### config.mk
export PLATFORM = asap7
export DESIGN_NAME = clk_edge_monitor
export DESIGN_NICKNAME = d
export VERILOG_FILES = /design/src/rtl/clk_edge_monitor_pkg.sv /design/src/rtl/sync_bit.sv /design/src/rtl/clk_edge_monitor.sv
export SDC_FILE = /design/constraint.sdc
export NUM_CORES = 1
export LEC_CHECK = 0
export BUFFER_PORTS_ARGS = -buffer_cell BUFx2_ASAP7_75t_R
export CELL_PAD_IN_SITES_DETAIL_PLACEMENT = 0
export CELL_PAD_IN_SITES_GLOBAL_PLACEMENT = 2
export CORE_MARGIN = 1
export CORE_UTILIZATION = 43
export CORNER = TC
export CTS_CLUSTER_SIZE = 30
export DETAILED_ROUTE_END_ITERATION = 7
export GPL_TIMING_DRIVEN = 1
export PLACE_DENSITY = 0.84
export SLEW_MARGIN = 20
export SYNTH_ARGS = -nofsm -noshare
export SYNTH_HDL_FRONTEND = slang
export SYNTH_SLANG_ARGS = --single-unit
### constraint.sdc
# times in ps, capacitances in fF
create_clock -name i_clk -period 855 [get_ports i_clk]
set_clock_uncertainty 15 [all_clocks]
set_input_delay 85.5 -clock i_clk [delete_from_list [all_inputs] [get_ports i_clk]]
set_output_delay 85.5 -clock i_clk [all_outputs]
set_load 0.5 [all_outputs]
### src/rtl/clk_edge_monitor_pkg.sv
// Shared state encoding, default sizing and helpers for the slow-clock edge monitor.
package clk_edge_monitor_pkg;

    typedef enum logic [1:0] {
        ST_IDLE    = 2'd0,
        ST_MEASURE = 2'd1,
        ST_LOCKED  = 2'd2,
        ST_LOST    = 2'd3
    } state_e;

    localparam int DEF_CNT_W   = 16;
    localparam int DEF_TIMEOUT = 1000;

    // True when two successive periods differ by no more than tol cycles.
    function automatic logic period_stable(input logic [31:0] a,
                                           input logic [31:0] b,
                                           input int unsigned tol);
        logic [31:0] diff;
        diff = (a >= b) ? (a - b) : (b - a);
        return (diff <= tol);
    endfunction

endpackage

### src/rtl/sync_bit.sv
// Multi-flop synchronizer for a single asynchronous bit; all stages reset to 0.
module sync_bit #(
    parameter int STAGES = 2
) (
    input  logic clk_i,
    input  logic rst_i,
    input  logic d_i,
    output logic q_o
);

    logic [STAGES-1:0] sync_q;

    genvar gi;
    generate
        for (gi = 0; gi < STAGES; gi++) begin : g_stage
            if (gi == 0) begin : g_first
                always_ff @(posedge clk_i or posedge rst_i) begin
                    if (rst_i) sync_q[gi] <= 1'b0;
                    else       sync_q[gi] <= d_i;
                end
            end else begin : g_next
                always_ff @(posedge clk_i or posedge rst_i) begin
                    if (rst_i) sync_q[gi] <= 1'b0;
                    else       sync_q[gi] <= sync_q[gi-1];
                end
            end
        end
    endgenerate

    assign q_o = sync_q[STAGES-1];

endmodule

### src/rtl/clk_edge_monitor.sv
// Edge ticks, period measurement, lock and loss detection for a divided clock sampled as data.
// Optional high-phase measurement is built when CLK_EDGE_MONITOR_DUTY_EN is defined.
module clk_edge_monitor
    import clk_edge_monitor_pkg::*;
#(
    parameter int          SYNC_STAGES = 2,
    parameter int          CNT_W       = DEF_CNT_W,
    parameter int          TIMEOUT     = DEF_TIMEOUT,
    parameter int unsigned TOL         = 1
) (
    input  logic             i_clk,
    input  logic             i_rst,
    input  logic             i_slow_clk,
    output logic             o_rise_tick,
    output logic             o_fall_tick,
    output logic [CNT_W-1:0] o_period,
    output logic             o_period_vld,
    output logic             o_locked,
    output logic             o_lost,
    output logic [CNT_W-1:0] o_high_time
);

    localparam logic [CNT_W-1:0] CNT_MAX   = '1;
    localparam logic [CNT_W-1:0] TIMEOUT_C = CNT_W'(TIMEOUT);

    logic             s;
    logic             s_d_q;
    logic             rise;
    logic             fall;
    logic [CNT_W-1:0] cnt_q;
    logic [CNT_W-1:0] cnt_d;
    logic [CNT_W-1:0] period_q;
    logic             period_vld_q;
    logic             prev_vld_q;
    logic             rise_tick_q;
    logic             fall_tick_q;
    logic             locked_q;
    logic             lost_q;
    logic             timeout_hit;
    logic             stable;
    state_e           state_q;

    sync_bit #(
        .STAGES(SYNC_STAGES)
    ) u_sync (
        .clk_i(i_clk),
        .rst_i(i_rst),
        .d_i  (i_slow_clk),
        .q_o  (s)
    );

    assign rise = s & ~s_d_q;
    assign fall = ~s & s_d_q;

    // Counts cycles since the last rise; loading 1 makes a period of N read back as N.
    always_comb begin
        cnt_d = cnt_q;
        if (rise)                 cnt_d = CNT_W'(1);
        else if (cnt_q != CNT_MAX) cnt_d = cnt_q + 1'b1;
    end

    assign timeout_hit = (TIMEOUT != 0) && (cnt_q == TIMEOUT_C);
    assign stable      = prev_vld_q && period_stable(32'(cnt_q), 32'(period_q), TOL);

    always_ff @(posedge i_clk or posedge i_rst) begin
        if (i_rst) begin
            s_d_q        <= 1'b0;
            rise_tick_q  <= 1'b0;
            fall_tick_q  <= 1'b0;
            cnt_q        <= '0;
            period_q     <= '0;
            period_vld_q <= 1'b0;
            prev_vld_q   <= 1'b0;
            locked_q     <= 1'b0;
            lost_q       <= 1'b0;
            state_q      <= ST_IDLE;
        end else begin
            s_d_q        <= s;
            rise_tick_q  <= rise;
            fall_tick_q  <= fall;
            cnt_q        <= cnt_d;
            period_vld_q <= 1'b0;
            case (state_q)
                ST_IDLE: begin
                    if (rise) begin
                        state_q    <= ST_MEASURE;
                        prev_vld_q <= 1'b0;
                    end
                end
                ST_MEASURE, ST_LOCKED: begin
                    // A rise on the timeout cycle takes priority over loss.
                    if (rise) begin
                        period_q     <= cnt_q;
                        period_vld_q <= 1'b1;
                        prev_vld_q   <= 1'b1;
                        if (stable) begin
                            state_q  <= ST_LOCKED;
                            locked_q <= 1'b1;
                        end else begin
                            state_q  <= ST_MEASURE;
                            locked_q <= 1'b0;
                        end
                    end else if (timeout_hit) begin
                        state_q  <= ST_LOST;
                        locked_q <= 1'b0;
                        lost_q   <= 1'b1;
                    end
                end
                ST_LOST: begin
                    if (rise) begin
                        state_q    <= ST_MEASURE;
                        lost_q     <= 1'b0;
                        prev_vld_q <= 1'b0;
                    end
                end
                default: state_q <= ST_IDLE;
            endcase
        end
    end

    assign o_rise_tick  = rise_tick_q;
    assign o_fall_tick  = fall_tick_q;
    assign o_period     = period_q;
    assign o_period_vld = period_vld_q;
    assign o_locked     = locked_q;
    assign o_lost       = lost_q;

`ifdef CLK_EDGE_MONITOR_DUTY_EN
    logic [CNT_W-1:0] high_cnt_q;
    logic [CNT_W-1:0] high_cnt_d;
    logic [CNT_W-1:0] high_time_q;

    always_comb begin
        high_cnt_d = high_cnt_q;
        if (rise)                           high_cnt_d = CNT_W'(1);
        else if (s && high_cnt_q != CNT_MAX) high_cnt_d = high_cnt_q + 1'b1;
    end

    always_ff @(posedge i_clk or posedge i_rst) begin
        if (i_rst) begin
            high_cnt_q  <= '0;
            high_time_q <= '0;
        end else begin
            high_cnt_q <= high_cnt_d;
            if (fall) high_time_q <= high_cnt_q;
        end
    end

    assign o_high_time = high_time_q;
`else
    assign o_high_time = '0;
`endif

endmodule

-- After elaboration in Yosys (flattened, before gate mapping)
Cells that the tools add are included.
- register bits after elaboration: 43
- bits of input ports: 3
- add/sub/neg operators: 3
- magnitude comparators: 2
- equality and inequality tests: 11
- multiplexer cells: 19
- bitwise gates (word level): 4
- reductions and logical operators: 12
- operators by type and width (operator ; count):
    16-bit by 16-bit subtractor with 17-bit output ; 2
    32-bit by 1-bit less-or-equal comparator with 1-bit output (second input constant) ; 1
    16-bit two-way mux ; 2
    32-bit two-way mux ; 1
    16-bit by 1-bit adder with 16-bit output (second input constant) ; 1
    16-bit by 10-bit equality test with 1-bit output (second input constant) ; 1
    16-bit greater-or-equal comparator ; 1
    16-bit != test (second input constant) ; 1
    1-bit two-way mux ; 9
    2-bit two-way mux ; 4
    2-bit != test (second input constant) ; 4
    2-bit AND reduction ; 4
    2-bit nonzero test ; 3
    2-bit equality test (second input constant) ; 2
    1-bit one-hot mux with 2 select lines ; 2
    2-bit one-hot mux with 2 select lines ; 1
    4-bit AND reduction ; 1
    2-bit OR reduction ; 2
    3-bit != test (second input constant) ; 1
    1-bit bitwise AND ; 2
    2-bit by 1-bit equality test with 1-bit output (second input constant) ; 1
    2-bit zero test ; 1
    2-bit by 1-bit != test with 1-bit output (second input constant) ; 1
    1-bit NOT ; 2
    1-bit logical AND ; 1

-- Depth between registers and ports, before layout
Gate-level depths: netlist (run 1).
- depth in word-level cells: 7
- mapped depth: 13
- mapped depth without buffers: 11

-- Cells and area by module
Synthesis (run 1) repeated with hierarchy kept, for this count alone.
- cell total of the unflattened synthesis: 446
- area total of the unflattened synthesis: 56.716 sq um
- modules (own cells, without submodules) (module ; instances ; cells each ; area each (sq um) ; sequential area each (sq um)):
    clk_edge_monitor ; 1 ; 440 ; 55.696 ; 15.542
    sync_bit ; 1 ; 6 ; 1.021 ; 0.758

-- Worst setup path before layout (run 1)
OpenSTA, ideal clock, no wires.
- kind: register to register
- start: register cnt_q[6]
- end: register locked_q, in the netlist o_locked
- data arrival time: 455.9 ps
- required time: 821.1 ps
- setup slack: 365.1 ps
- stages on the path, launching flop included: 14
- path buffers: 2
- clock period less this slack: 489.9 ps
- cell sequence: DFFASRHQNx1 -> BUFx4f -> XNOR2x1 -> AND2x4 -> AND3x4 -> AO32x2 -> OA21x2 -> BUFx4f -> OA211x2 -> OR4x1 -> OR4x1 -> OR4x1 -> NOR2x1 -> OA21x2
- cells in the longest elaborated chain, start to end: 6
- ends and longest elaborated chain (item ; RTL line ; text):
    start, declared ; clk_edge_monitor.sv:30 ; logic [CNT_W-1:0] cnt_q;
    start signal, assigned ; clk_edge_monitor.sv:81 ; cnt_q <= cnt_d;
    16-bit by 16-bit subtractor with 17-bit output or 16-bit greater-or-equal comparator (tied branches) ; clk_edge_monitor_pkg.sv:19 ; diff = (a >= b) ? (a - b) : (b - a);
    32-bit two-way mux ; clk_edge_monitor_pkg.sv:19 ;
    32-bit by 1-bit less-or-equal comparator with 1-bit output ; clk_edge_monitor_pkg.sv:20 ; return (diff <= tol);
    1-bit logical AND ; clk_edge_monitor.sv:63 ; assign stable = prev_vld_q && period_stable(32'(cnt_q), 32'(period_q), TOL);
    1-bit two-way mux ; clk_edge_monitor.sv:96 ; if (stable) begin
    1-bit two-way mux ; clk_edge_monitor.sv:92 ; if (rise) begin
    end signal, assigned ; clk_edge_monitor.sv:98 ; locked_q <= 1'b1;
    end signal, assigned ; clk_edge_monitor.sv:101 ; locked_q <= 1'b0;
    end signal, assigned ; clk_edge_monitor.sv:105 ; locked_q <= 1'b0;
    end, declared ; clk_edge_monitor.sv:37 ; logic locked_q;
Several ways; a longest one is shown, not always the timed one.
A chain may end at the register's enable or synchronous reset.

-- Worst setup path in the final report (run 1)
- start: register cnt_q[8]
- end: register locked_q, in the netlist o_locked
The elaborated chain is that of the path after synthesis.

==> results.md, run 1 <==
* Status: finished, final reports clean
* Largest net degree at the start of global routing at between 40 and 50
* Crit-path max cell delay at approximately 100 ps
* Cts hold-fix bufs at 0
* Simple-gate share of the synthesized area at between 20% and 30%
* Hold path cells at 1
* Top cells by area, synth: DFFASRHQNx1, NAND2x1, OA21x2
* Post-Syn Area per Cell at between 0.1 and 0.15 um2
* Die ar. at roughly 190 um2
* DR DRC count at 0
* Crit-path slowest cell: DFFASRHQNx1
* Drt first-iter violations at 89
* Delay-heaviest family, CP: compound AO/OA/AOI/OAI gates
* Final Util at 47.1%
* Compound-Gate Fraction of Synth Area at between 20% and 30%
* Filler Cells Inserted at 763
* Number of global-route vias before repair at approximately 4000
* Starting Density at approximately 44%
* Max-Cap Viols at 0
* Antenna Nets Post-Route at 0
* Critical path class: flip-flop to flip-flop
* Pleak at 0.0481 uW
* Core area at ~140 um2
* Cells on worst reg2reg path at 11
* Worst Min Path Start: i_slow_clk
* Final period util at 71.7%
* Int Power at ~130 uW
* Xor-xnor portion of the synthesized cell area at between 10% and 20%
* Worst IR Drop VDD at just over 1000 uV
* Fmax at approximately 1600 MHz
* Nature of the critical path startpoint: flip-flop
* Combinational group share of total power at 55.7%
* Yosys reg bits at 43
* Resized cells post-CTS at 0
* Sw Share at 44.2%
* Commonest non-fill, non-tap cells in the layout: INVx1, NAND2x1, DFFASRHQNx1, TIEHIx1, OA21x2
* Leading area contributor after synthesis: DFFASRHQNx1
* Max clock buf depth at 2
* IO Port Bufs at 23
* Ports at 40
* Vias per cell at roughly 7.3
* Flop-to-flop setup slack at approximately 240 ps
* Root Driver: BUFx4
* Nets at roughly 530
* Gr usage total at under 10%
* M4 Resource Use GR at ~1.6%
* Drt total wl at 1.33 mm
* M2 Track Usage GR at 19.6%
* # Post-CTS Setup Buffers at 0
* Netlist cell types at 47
* HP Class: input pin to flip-flop
* Final Hold Viols at 0
* Gr ovfl total at 0
* Clock sink count at 43
* Fraction of registers with async set/reset at 100%
* Hold Path End: u_sync.sync_q[0]
* Post-Syn Area at 60.9 um2
* RD Place Congestion at 0.607
* Area share of fa/ha/maj cells after synthesis at under 10%
* Sequential share of power at between 20% and 30%
* CP Capture Type: flip-flop
* Finish-stage setup viols at 0
* M3 GRT Util at around 17%
* Vias at between 4000 and 5000
* Clock share of power at between 10% and 20%
* Largest family of logic cells by synthesized area: compound AO/OA/AOI/OAI gates
* Fraction of layout cells with a size suffix above 1 at a little over a third
* Critical Path RT at 884 ps
* Final Power at around 240 uW
* Unrepaired setup endpoints after global routing: false
* Top Usage Layer GRT: M2
* Worst slew pin tran at 167 ps
* Drt wl/cell at 2.18 um
* TritonCTS Buffers at 5
* Ys Warns at 1
* N_diodes at 0
* Final worst path period need at 613 ps
* Worst-path clk slew at ~30 ps
* Cells after Synth at 484
* Setup TNS at 0 ps
* Area growth syn-to-layout at 6.32%
* FP Rows at between 40 and 50
* Pwr Density at roughly 3700 nW/um2
* Register area share after synthesis at between 20 and 30%
* Commonest non-fill, non-tap cell in the layout: INVx1
* H-tree levels at 2
* CP cell instances: XNOR2x1 > AND4x2 > AND3x4 > AO32x2 > OAI21x1 > OA211x2 > OA21x2 > OR5x1 > OR5x1 > NOR2x1 > OA21x2
* WP data arrival at 643 ps
* Slew headroom at roughly 48%
* Die Y at 13.9 um
* Chip Width at approximately 14 um
* RR Startpoint: cnt_q[8]
* CP max FO at 20
* First-pass GRT wire length at 2.08 mm
* Final Slew Violations at 0
* CTS tree: built
* Dpl hpwl at 1.04 mm
* Worst-Skew Late Latency at between 60 and 70 ps
* Reg2reg end: o_locked
* Top cell type's share of synthesized area at between 20% and 30%
* Net Sw Power at 105 uW
* Initial DRT Pass Iterations at 4
* CP Buf/Inv Count at 0
* Top_reg_cell synth: DFFASRHQNx1
[kinds of logic after synthesis]
group,Yosys count
flip-flops,43
AND/OR/NAND/NOR,157
XOR/XNOR,39
AO/OA/AOI/OAI,130
adder cells (fa/ha/maj),10
other,2
buffers and inverters,103
[per-layer routing]
metal | share of wire [%] | routed length (um) | up-vias
M1 | - | - | 1671
M2 | 40 | 537 | 2501
M3 | 51 | 677 | 249
M4 | 6.3 | 84 | 40
M5 | 2.2 | 29 | 0
M6 | 0 | 0 | 0
M7 | 0 | 0 | -
[synthesized netlist by cell type (all sizes together), types with 13 or more instances]
cell,count
OR3,14
XOR2,13
AND2,26
OA211,13
NAND2,51
BUF,49
AO21,14
INV,54
OA21,42
OR4,15
XNOR2,26
DFFASRHQN,43
[layout make-up]
class | instances | area, um2 | area share, %
multi-input cells | 336 | 38.1 | 58.8
flip-flops and latches | 43 | 16.3 | 25.2
tie cells | 59 | 2.58 | 3.99
well taps | 86 | 2.51 | 3.87
inverters | 54 | 2.38 | 3.67
repair buffers | 25 | 1.85 | 2.86
clock inverters | 3 | 0.539 | 0.833
clock buffers | 5 | 0.510 | 0.788
[flip-flops by register name, indices dropped and copies added (netlist names)]
name,count
u_sync.q_o,1
u_sync.sync_q,1
o_locked,1
o_period,16
o_rise_tick,1
cnt_q,16
state_q,2
o_lost,1
s_d_q,1
prev_vld_q,1
o_fall_tick,1
o_period_vld,1
[power groups by stage]
stage	clock, uW	combinational (uW)	sequential, uW
floorplan	0	128	58.5
global placement	0	132	69.6
detailed placement	0	132	69.7
CTS	38.2	132	68.2
global route	39.9	138	69.3
finish	37.4	133	68.3
[worst max-delay path by stage]
stage / from / end / slack, ps / cells after the start
finish: cnt_q[8] / o_locked / 242 / 11
global placement: cnt_q[7] / o_locked / 268 / 11
detailed placement: cnt_q[8] / o_locked / 259 / 11
CTS: cnt_q[8] / state_q[1] / 253 / 11
global route: cnt_q[8] / state_q[1] / 229 / 11
floorplan: cnt_q[6] / o_locked / 365 / 13
[metrics by stage]
step	setup WS (ps)	instances	hold slack, ps	area, um2
after floorplan	365	541	31.6	63.4
after global placement	268	603	32.9	63.7
after detailed placement	259	603	33.6	63.7
after CTS	253	611	5.23	64.7
after global routing	229	611	2.90	64.7
final	242	611	7.29	64.7
Power figures use the tool's default switching activity.
==> run 2, diff against run 1 <==
Settings changed: ABC_AREA from default to 1, CORE_UTILIZATION 43 to 39, PLACE_DENSITY 0.84 to 0.78.
Clock period 855 ps to 596 ps, I/O delays scaled along.
==> run 2 against run 1 <==
Compared with the run above: highest routed layer unchanged; fmax increased by 11%; utilization decreased by 4.1 points; via count increased by 4.6%; largest power group unchanged; synthesized cell count increased by 20%; non-clock buffer count increased by 7; clock power increased by 44%; critical endpoint is now state_q[0].
==> results.md, run 2 <==
* Synth top cells by count: INVx1, AOI21x1, NOR2x1 (was INVx1, NAND2x1, DFFASRHQNx1)
* Filler Cells Inserted at 941 (was 763)
* First-pass GRT wire length at 2.26 mm (was 2.08 mm)
* CP max FO at 15 (was 20)
* Dpl hpwl at 1.21 mm (was 1.04 mm)
* Initial DRT Pass Iterations at 3 (was 4)
* Top cell type's share of synthesized area at 24.2% (was 26.8%)
* N_diodes at 0 (unchanged)
* Multi-input gate area at 42.9 um2 (was 38.1 um2)
* Top cells by area, synth: DFFASRHQNx1, AOI21x1, OAI21x1 (was DFFASRHQNx1, NAND2x1, OA21x2)
* Pleak at 0.0600 uW (was 0.0481 uW)
* # Post-CTS Setup Buffers at 0 (unchanged)
* Yosys reg bits at 43 (unchanged)
* Worst-path clk slew at 29 ps (was 30 ps)
* Resized cells post-CTS at 0 (unchanged)
* Post-Syn Area at 67.3 um2 (was 60.9 um2)
* Vias per cell at 6.29 (was 7.30)
* Leading area contributor after synthesis: DFFASRHQNx1 (unchanged)
* Register area share after synthesis at 24.2% (was 26.8%)
* Final Slew Violations at 0 (unchanged)
* CP Launch Point: cnt_q[5] (was cnt_q[8])
* Vias at 4665 (was 4461)
* Drt first-iter violations at 93 (was 89)
* Ys Warns at 1 (unchanged)
* Nets at 648 (was 527)
* Worst IR Drop VDD at 3340 uV (was 1020 uV)
* Setup TNS at 0 ps (unchanged)
* Commonest non-fill, non-tap cells in the layout: INVx1, NOR2x1, AOI21x1 (was INVx1, NAND2x1, DFFASRHQNx1, TIEHIx1, OA21x2)
* Fraction of layout cells with a size suffix above 1 at 20.7% (was 35.0%)
* Pwr Density at 11400 nW/um2 (was 3680 nW/um2)
* IO Port Bufs at 23 (unchanged)
* Root Driver: BUFx4 (unchanged)
* H-tree levels at 2 (unchanged)
* Finish-stage setup viols at 0 (unchanged)
* Most common cell in the netlist: INVx1 (unchanged)
* Commonest non-fill, non-tap cell in the layout: INVx1 (unchanged)
* Clock share of power at 6.5% (was 15.7%)
* DR DRC count at 0 (unchanged)
* RR Startpoint: cnt_q[5] (was cnt_q[8])
* Wire length on M3 at 680 um (was 677 um)
* Max clock buf depth at 2 (unchanged)
* RD Place Congestion at 0.580 (was 0.607)
* Status: finished, final reports clean (unchanged)
* Netlist cell types at 31 (was 47)
* Antenna Nets Post-Route at 0 (unchanged)
* Number of global-route vias before repair at 4337 (was 3995)
* Final Hold Viols at 0 (unchanged)
* Sequential share of power at 9.5% (was 28.7%)
* FP Rows at 48 (was 43)
* Ports at 40 (unchanged)
* Sw Share at 59.4% (was 44.2%)
* WP data arrival at 579 ps (was 643 ps)
* M2 WL at 645 um (was 537 um)
* Cells after Synth at 581 (was 484)
* Flop-to-flop setup slack at 44 ps (was 242 ps)
* Fraction of registers with async set/reset at 100% (unchanged)
* Largest net degree at the start of global routing at 44 (unchanged)
* TritonCTS Buffers at 5 (unchanged)
* Unrepaired setup endpoints after global routing: false (unchanged)
* Combinational group share of total power at 84.0% (was 55.7%)
* Die ar. at 229 um2 (was 193 um2)
* Drt wl/cell at 1.94 um (was 2.18 um)
* Die Y at 15.1 um (was 13.9 um)
* Final period util at 92.6% (was 71.7%)
* Worst-Skew Late Latency at 59 ps (was 60 ps)
* Final worst path period need at 552 ps (was 613 ps)
* Gr usage total at 7.78% (was 8.36%)
* Hold Slack at 15.9 ps (was 7.29 ps)
* Max-Cap Viols at 0 (unchanged)
* Top_reg_cell synth: DFFASRHQNx1 (unchanged)
* Routed length on M4 at 81 um (was 84 um)
* FF/Latch Area at 16.3 um2 (unchanged)
* Gr ovfl total at 0 (unchanged)
* Fmax at 1810 MHz (was 1630 MHz)
* Chip Width at 15.1 um (was 13.9 um)
* Post-Syn Area per Cell at 0.116 um2 (was 0.126 um2)
* Critical Path RT at 623 ps (was 884 ps)
* Drt total wl at 1.44 mm (was 1.33 mm)
* Area growth syn-to-layout at 8.45% (was 6.32%)
* Worst Min Path Start: i_slow_clk (unchanged)
* Net Sw Power at 494 uW (was 105 uW)
* Core area at 169 um2 (was 137 um2)
* Critical path class: flip-flop to flip-flop (unchanged)
* Clock sink count at 43 (unchanged)
* Slew headroom at 54.0% (was 47.8%)
* CP Capture Type: flip-flop (unchanged)
* Starting Density at 39.7% (was 44.3%)
* CTS tree: built (unchanged)
* Nature of the critical path startpoint: flip-flop (unchanged)
* Int Power at 338 uW (was 133 uW)
* HP Class: input pin to flip-flop (unchanged)
* Worst slew pin tran at 147 ps (was 167 ps)
-- run 2: cell count changes in the layout (fill, tap and decap cells not counted), sizes merged, moves of 18 or more --
cell and delta:
XNOR2 -20, OA21 -27, OAI21 +34, NAND3 +18
NAND2 +19, AO21 +23, INV +58, NOR2 +62
AOI21 +49
-- run 2: power groups by stage --
stage	logic, uW	registers, uW	clock network, uW
5_1_grt	738	79.7	58.1
3_3_place_gp	703	80.8	0
6_report	699	79.0	53.9
2_1_floorplan	649	75.8	0
4_1_cts	703	79.1	55.5
3_5_place_dp	702	81.0	0
-- run 2: final timing paths --
check / end / cells past startpoint
min: u_sync.sync_q[0] / 3
min in group asynchronous: cnt_q[1] / 3
max reg2reg: state_q[0] / 17
max: state_q[0] / 17
max in group asynchronous: cnt_q[13] / 3
min reg2reg: u_sync.q_o / 1
-- run 2: kinds of logic after synthesis --
kind of cell,after synthesis,synth area share (%)
other,2,0.130
xor gates and xnor gates,26,6.20
DFF,43,24.2
and+or+nand+nor,204,31.1
AOI/OAI and AO/OA,162,26.4
buffers and inverters,144,12.0
-- run 2: final cells by class --
cell class,count,share of cell area [%]
Inverter,112,7.05
Tie cell,59,3.54
Tap cell,96,3.84
Clock inverter,2,0.260
Clock buffer,6,0.939
Sequential cell,43,22.3
Multi-Input combinational cell,392,58.7
Timing Repair Buffer,32,3.34
-- run 2: critical path, cell delays in order (launching register included) --
cell and delay, ps:
DFFASRHQNx1 89, INVx3 26, NAND2x2 17, NAND2x2 26, NOR2x2 20, NAND2x2 21, AOI21x1 18, OAI21x1 70
NAND2x2 64, NAND2x1 42, INVx1 16, OAI21x1 16, AOI21x1 18, NAND2x2 15, NOR2x2 16, NAND2x2 18
INVx2 8, AOI21x1 11
-- run 2: layer usage --
layer  share of wire [%]  up-vias  track usage (%)
M6                     0        0                0
M4                   5.6       27             1.49
M5                   1.9        0             1.50
M7                     0        -                0
M3                    47      163             15.1
M2                    45     2589             19.6
M1                     -     1886                -
-- run 2: per-stage QoR --
| step | util, % | setup slack [ps] | instance area, um2 | total power (uW) | instances |
|---|---|---|---|---|---|
| after floorplan | - | 143 | 69.8 | 725 | 638 |
| after global routing | 43.1 | 17.7 | 73.0 | 876 | 742 |
| after CTS | 43.1 | 43.2 | 73.0 | 838 | 742 |
| after global placement | 42.5 | 60.0 | 72.0 | 784 | 732 |
| final | 43.1 | 43.9 | 73.0 | 832 | 742 |
| after detailed placement | 42.5 | 45.2 | 72.0 | 783 | 732 |
-- run 2: what timing repair did --
| item | 4_1_cts | 5_1_grt |
|---|---|---|
| hold buffers | 2 | 0 |
| hold endpoints to repair | 1 | 0 |
| setup endpoints to repair | 0 | 0 |
==> run 3, diff against run 2 <==
Settings changed: CORE_UTILIZATION 39 to 36, PLACE_DENSITY 0.78 to 0.76.
Clock period 596 ps to 450 ps, I/O delays scaled along.
==> run 3 against run 2 <==
Compared with the run above: register-to-register slack worse by 35 ps; sequential share of layout area down 2.2 points; critical path depth down 2; non-clock buffer count up 77; wire length up 7.7%; first-iteration DRC count down 24%; worst setup slack worse by 35 ps; global-route usage down 0.19 points; final cell count up 11%; via count up 9.5%; sequential cell count unchanged; die area up 7.2%; largest cell class unchanged.
==> results.md, run 3 (synthesis gave the netlist of run 2 again) <==
* Status: finished, final reports clean (unchanged)
* Unrepaired setup endpoints after global routing: true (was false)
* Antenna Nets Post-Route at 0 (unchanged)
* Delay-heaviest family, CP: compound AO/OA/AOI/OAI gates (was simple AND/OR/NAND/NOR gates)
* Worst-path clk slew at 26 ps (was 29 ps)
* Drt total wl at 1.55 mm (was 1.44 mm)
* Area growth syn-to-layout at 20.1% (was 8.45%)
* Dpl hpwl at 1.25 mm (was 1.21 mm)
* Cells on worst reg2reg path at 15 (was 17)
* TritonCTS Buffers at 5 (unchanged)
* RD Place Congestion at 0.567 (was 0.580)
* First-pass GRT wire length at 2.37 mm (was 2.26 mm)
* CP max FO at 4 (was 15)
* Reg2reg end: o_locked (was state_q[0])
* Hold path cells at 3 (unchanged)
* CP Buf/Inv Count at 3 (unchanged)
* Hold Path End: u_sync.sync_q[0] (unchanged)
* Commonest non-fill, non-tap cell in the layout: INVx1 (unchanged)
* HP Class: input pin to flip-flop (unchanged)
* Worst Min Path Start: i_slow_clk (unchanged)
* Routed length on M4 at 86 um (was 81 um)
* Sequential share of power at 8.2% (was 9.5%)
* Commonest non-fill, non-tap cells in the layout: INVx1, BUFx3, AOI21x1 (was INVx1, NOR2x1, AOI21x1)
* RR Startpoint: cnt_q[2] (was cnt_q[5])
* FP Rows at 50 (was 48)
* WP data arrival at 463 ps (was 579 ps)
* Combinational group share of total power at 86.0% (was 84.0%)
* Gr ovfl total at 0 (unchanged)
* Net Sw Power at 684 uW (was 494 uW)
* Flop-to-flop setup slack at 9 ps (was 44 ps)
* IO Port Bufs at 23 (unchanged)
* M2 WL at 673 um (was 645 um)
* Final worst path period need at 441 ps (was 552 ps)
* Drt wl/cell at 1.88 um (was 1.94 um)
* Max-Cap Viols at 0 (unchanged)
* Core area at 184 um2 (was 169 um2)
* Slew headroom at 52.2% (was 54.0%)
* Vias at 5109 (was 4665)
* Pleak at 0.0754 uW (was 0.0600 uW)
* Chip Width at 15.7 um (was 15.1 um)
* Fraction of layout cells with a size suffix above 1 at 30.4% (was 20.7%)
* Root Driver: BUFx4 (unchanged)
* Starting Density at 36.6% (was 39.7%)
* Clock sink count at 43 (unchanged)
* Initial DRT Pass Iterations at 2 (was 3)
* Worst slew pin tran at 153 ps (was 147 ps)
* Int Power at 554 uW (was 338 uW)
* Final Slew Violations at 0 (unchanged)
* Crit-path max cell delay at 83 ps (was 89 ps)
* Max clock buf depth at 2 (unchanged)
* Filler Cells Inserted at 1012 (was 941)
* Final period util at 97.9% (was 92.6%)
* Pwr Density at 15300 nW/um2 (was 11400 nW/um2)
* Nature of the critical path startpoint: flip-flop (unchanged)
* Fmax at 2270 MHz (was 1810 MHz)
* Ports at 40 (unchanged)
* DR DRC count at 0 (unchanged)
* Final Hold Viols at 0 (unchanged)
* Wire length on M3 at 757 um (was 680 um)
* Worst IR Drop VDD at 6290 uV (was 3340 uV)
* Die Y at 15.7 um (was 15.1 um)
* Drt first-iter violations at 71 (was 93)
* Finish-stage setup viols at 0 (unchanged)
* Critical path class: flip-flop to flip-flop (unchanged)
* CTS tree: built (unchanged)
* CP Capture Type: flip-flop (unchanged)
* Number of global-route vias before repair at 4564 (was 4337)
* Clock share of power at 5.8% (was 6.5%)
* Gr usage total at 7.59% (was 7.78%)
* CP cell instances: BUFx3 > NAND2x1 > BUFx3 > AOI21x1 > OAI21x1 > NOR2x1 > OAI21x1 > BUFx3 > NAND2x1 > AO21x1 > NAND2x1 > XNOR2x2 > NOR3x2 > NAND2x2 > OAI21x1 (was INVx3 > NAND2x2 > NAND2x2 > NOR2x2 > NAND2x2 > AOI21x1 > OAI21x1 > NAND2x2 > NAND2x1 > INVx1 > OAI21x1 > AOI21x1 > NAND2x2 > NOR2x2 > NAND2x2 > INVx2 > AOI21x1)
* H-tree levels at 2 (unchanged)
* Hold Slack at 2.72 ps (was 15.9 ps)
* Die ar. at 246 um2 (was 229 um2)
* Critical Path RT at 472 ps (was 623 ps)
* Worst-Skew Late Latency at 58 ps (was 59 ps)
* N_diodes at 0 (unchanged)
* Sw Share at 55.3% (was 59.4%)
* Vias per cell at 6.21 (was 6.29)
* Final Power at 1240 uW (was 832 uW)
* Largest net degree at the start of global routing at 44 (unchanged)
* Crit-path slowest cell: DFFASRHQNx1 (unchanged)
* Nets at 725 (was 648)
[run 3: layout make-up]
type	instances	area, um2	area share [%]
Multi-Input combinational cell	392	43.3	53.5
Sequential cell	43	16.3	20.2
Timing Repair Buffer	109	9.72	12.0
Inverter	112	5.19	6.42
Tap cell	100	2.92	3.61
Tie cell	59	2.58	3.19
Clock buffer	7	0.787	0.974
Clock inverter	1	0.0875	0.108
[run 3: worst register-to-register path: stages, from the launching register on]
cell         delay, ps
DFFASRHQNx1         83
BUFx3               32
NAND2x1             15
BUFx3               22
AOI21x1             15
OAI21x1             23
NOR2x1              23
OAI21x1             36
BUFx3               29
NAND2x1              8
AO21x1              22
NAND2x1             13
XNOR2x2             40
NOR3x2              19
NAND2x2             13
OAI21x1             15
[run 3: how the worst max path moves through the flow]
stage | end | start | cells after the start | slack, ps
floorplan | state_q[0] | cnt_q[5] | 18 | 0.1
global placement | state_q[0] | cnt_q[12] | 16 | -3
detailed placement | state_q[0] | cnt_q[6] | 17 | -6
CTS | state_q[0] | cnt_q[10] | 15 | 1
global route | state_q[0] | cnt_q[9] | 18 | -6
finish | o_locked | cnt_q[2] | 15 | 9
[run 3: timing repair]
action / CTS / global route
endpoints found under the setup margin: 2 / 4
cloned: 0 / 2
pin swaps: 2 / 23
setup buffers: 7 / 31
hold endpoints to repair: 1 / 0
hold buffers: 2 / 0
gates resized for setup: 0 / 21
[run 3: per-layer routing]
metal  share of wire, %  GRT usage, %  vias up
M2                   44          19.2     2846
M3                   49          14.9      195
M1                    -             -     2039
M5                  1.9          1.55        0
M6                    0             0        0
M4                  5.6          1.14       29
M7                    0             0        -
[run 3: power by group through the flow]
stage	sequential (uW)	clock [uW]	combinational (uW)
finish	101	71.8	1070
global route	102	75.9	1120
CTS	102	73.0	986
detailed placement	105	0	960
global placement	104	0	957
floorplan	100	0	860
[run 3: per-stage QoR]
step / util, % / TNS (ps) / std cells / cell area, um2 / setup slack (ps)
floorplan: - / 0 / 638 / 69.8 / 0.144
global placement: 41.1 / -3.32 / 773 / 75.4 / -3.32
detailed placement: 41.1 / -5.53 / 773 / 75.4 / -5.53
CTS: 42.0 / 0 / 790 / 77.2 / 1.18
global route: 44.0 / -10.8 / 823 / 80.9 / -5.87
finish: 44.0 / 0 / 823 / 80.9 / 9.32
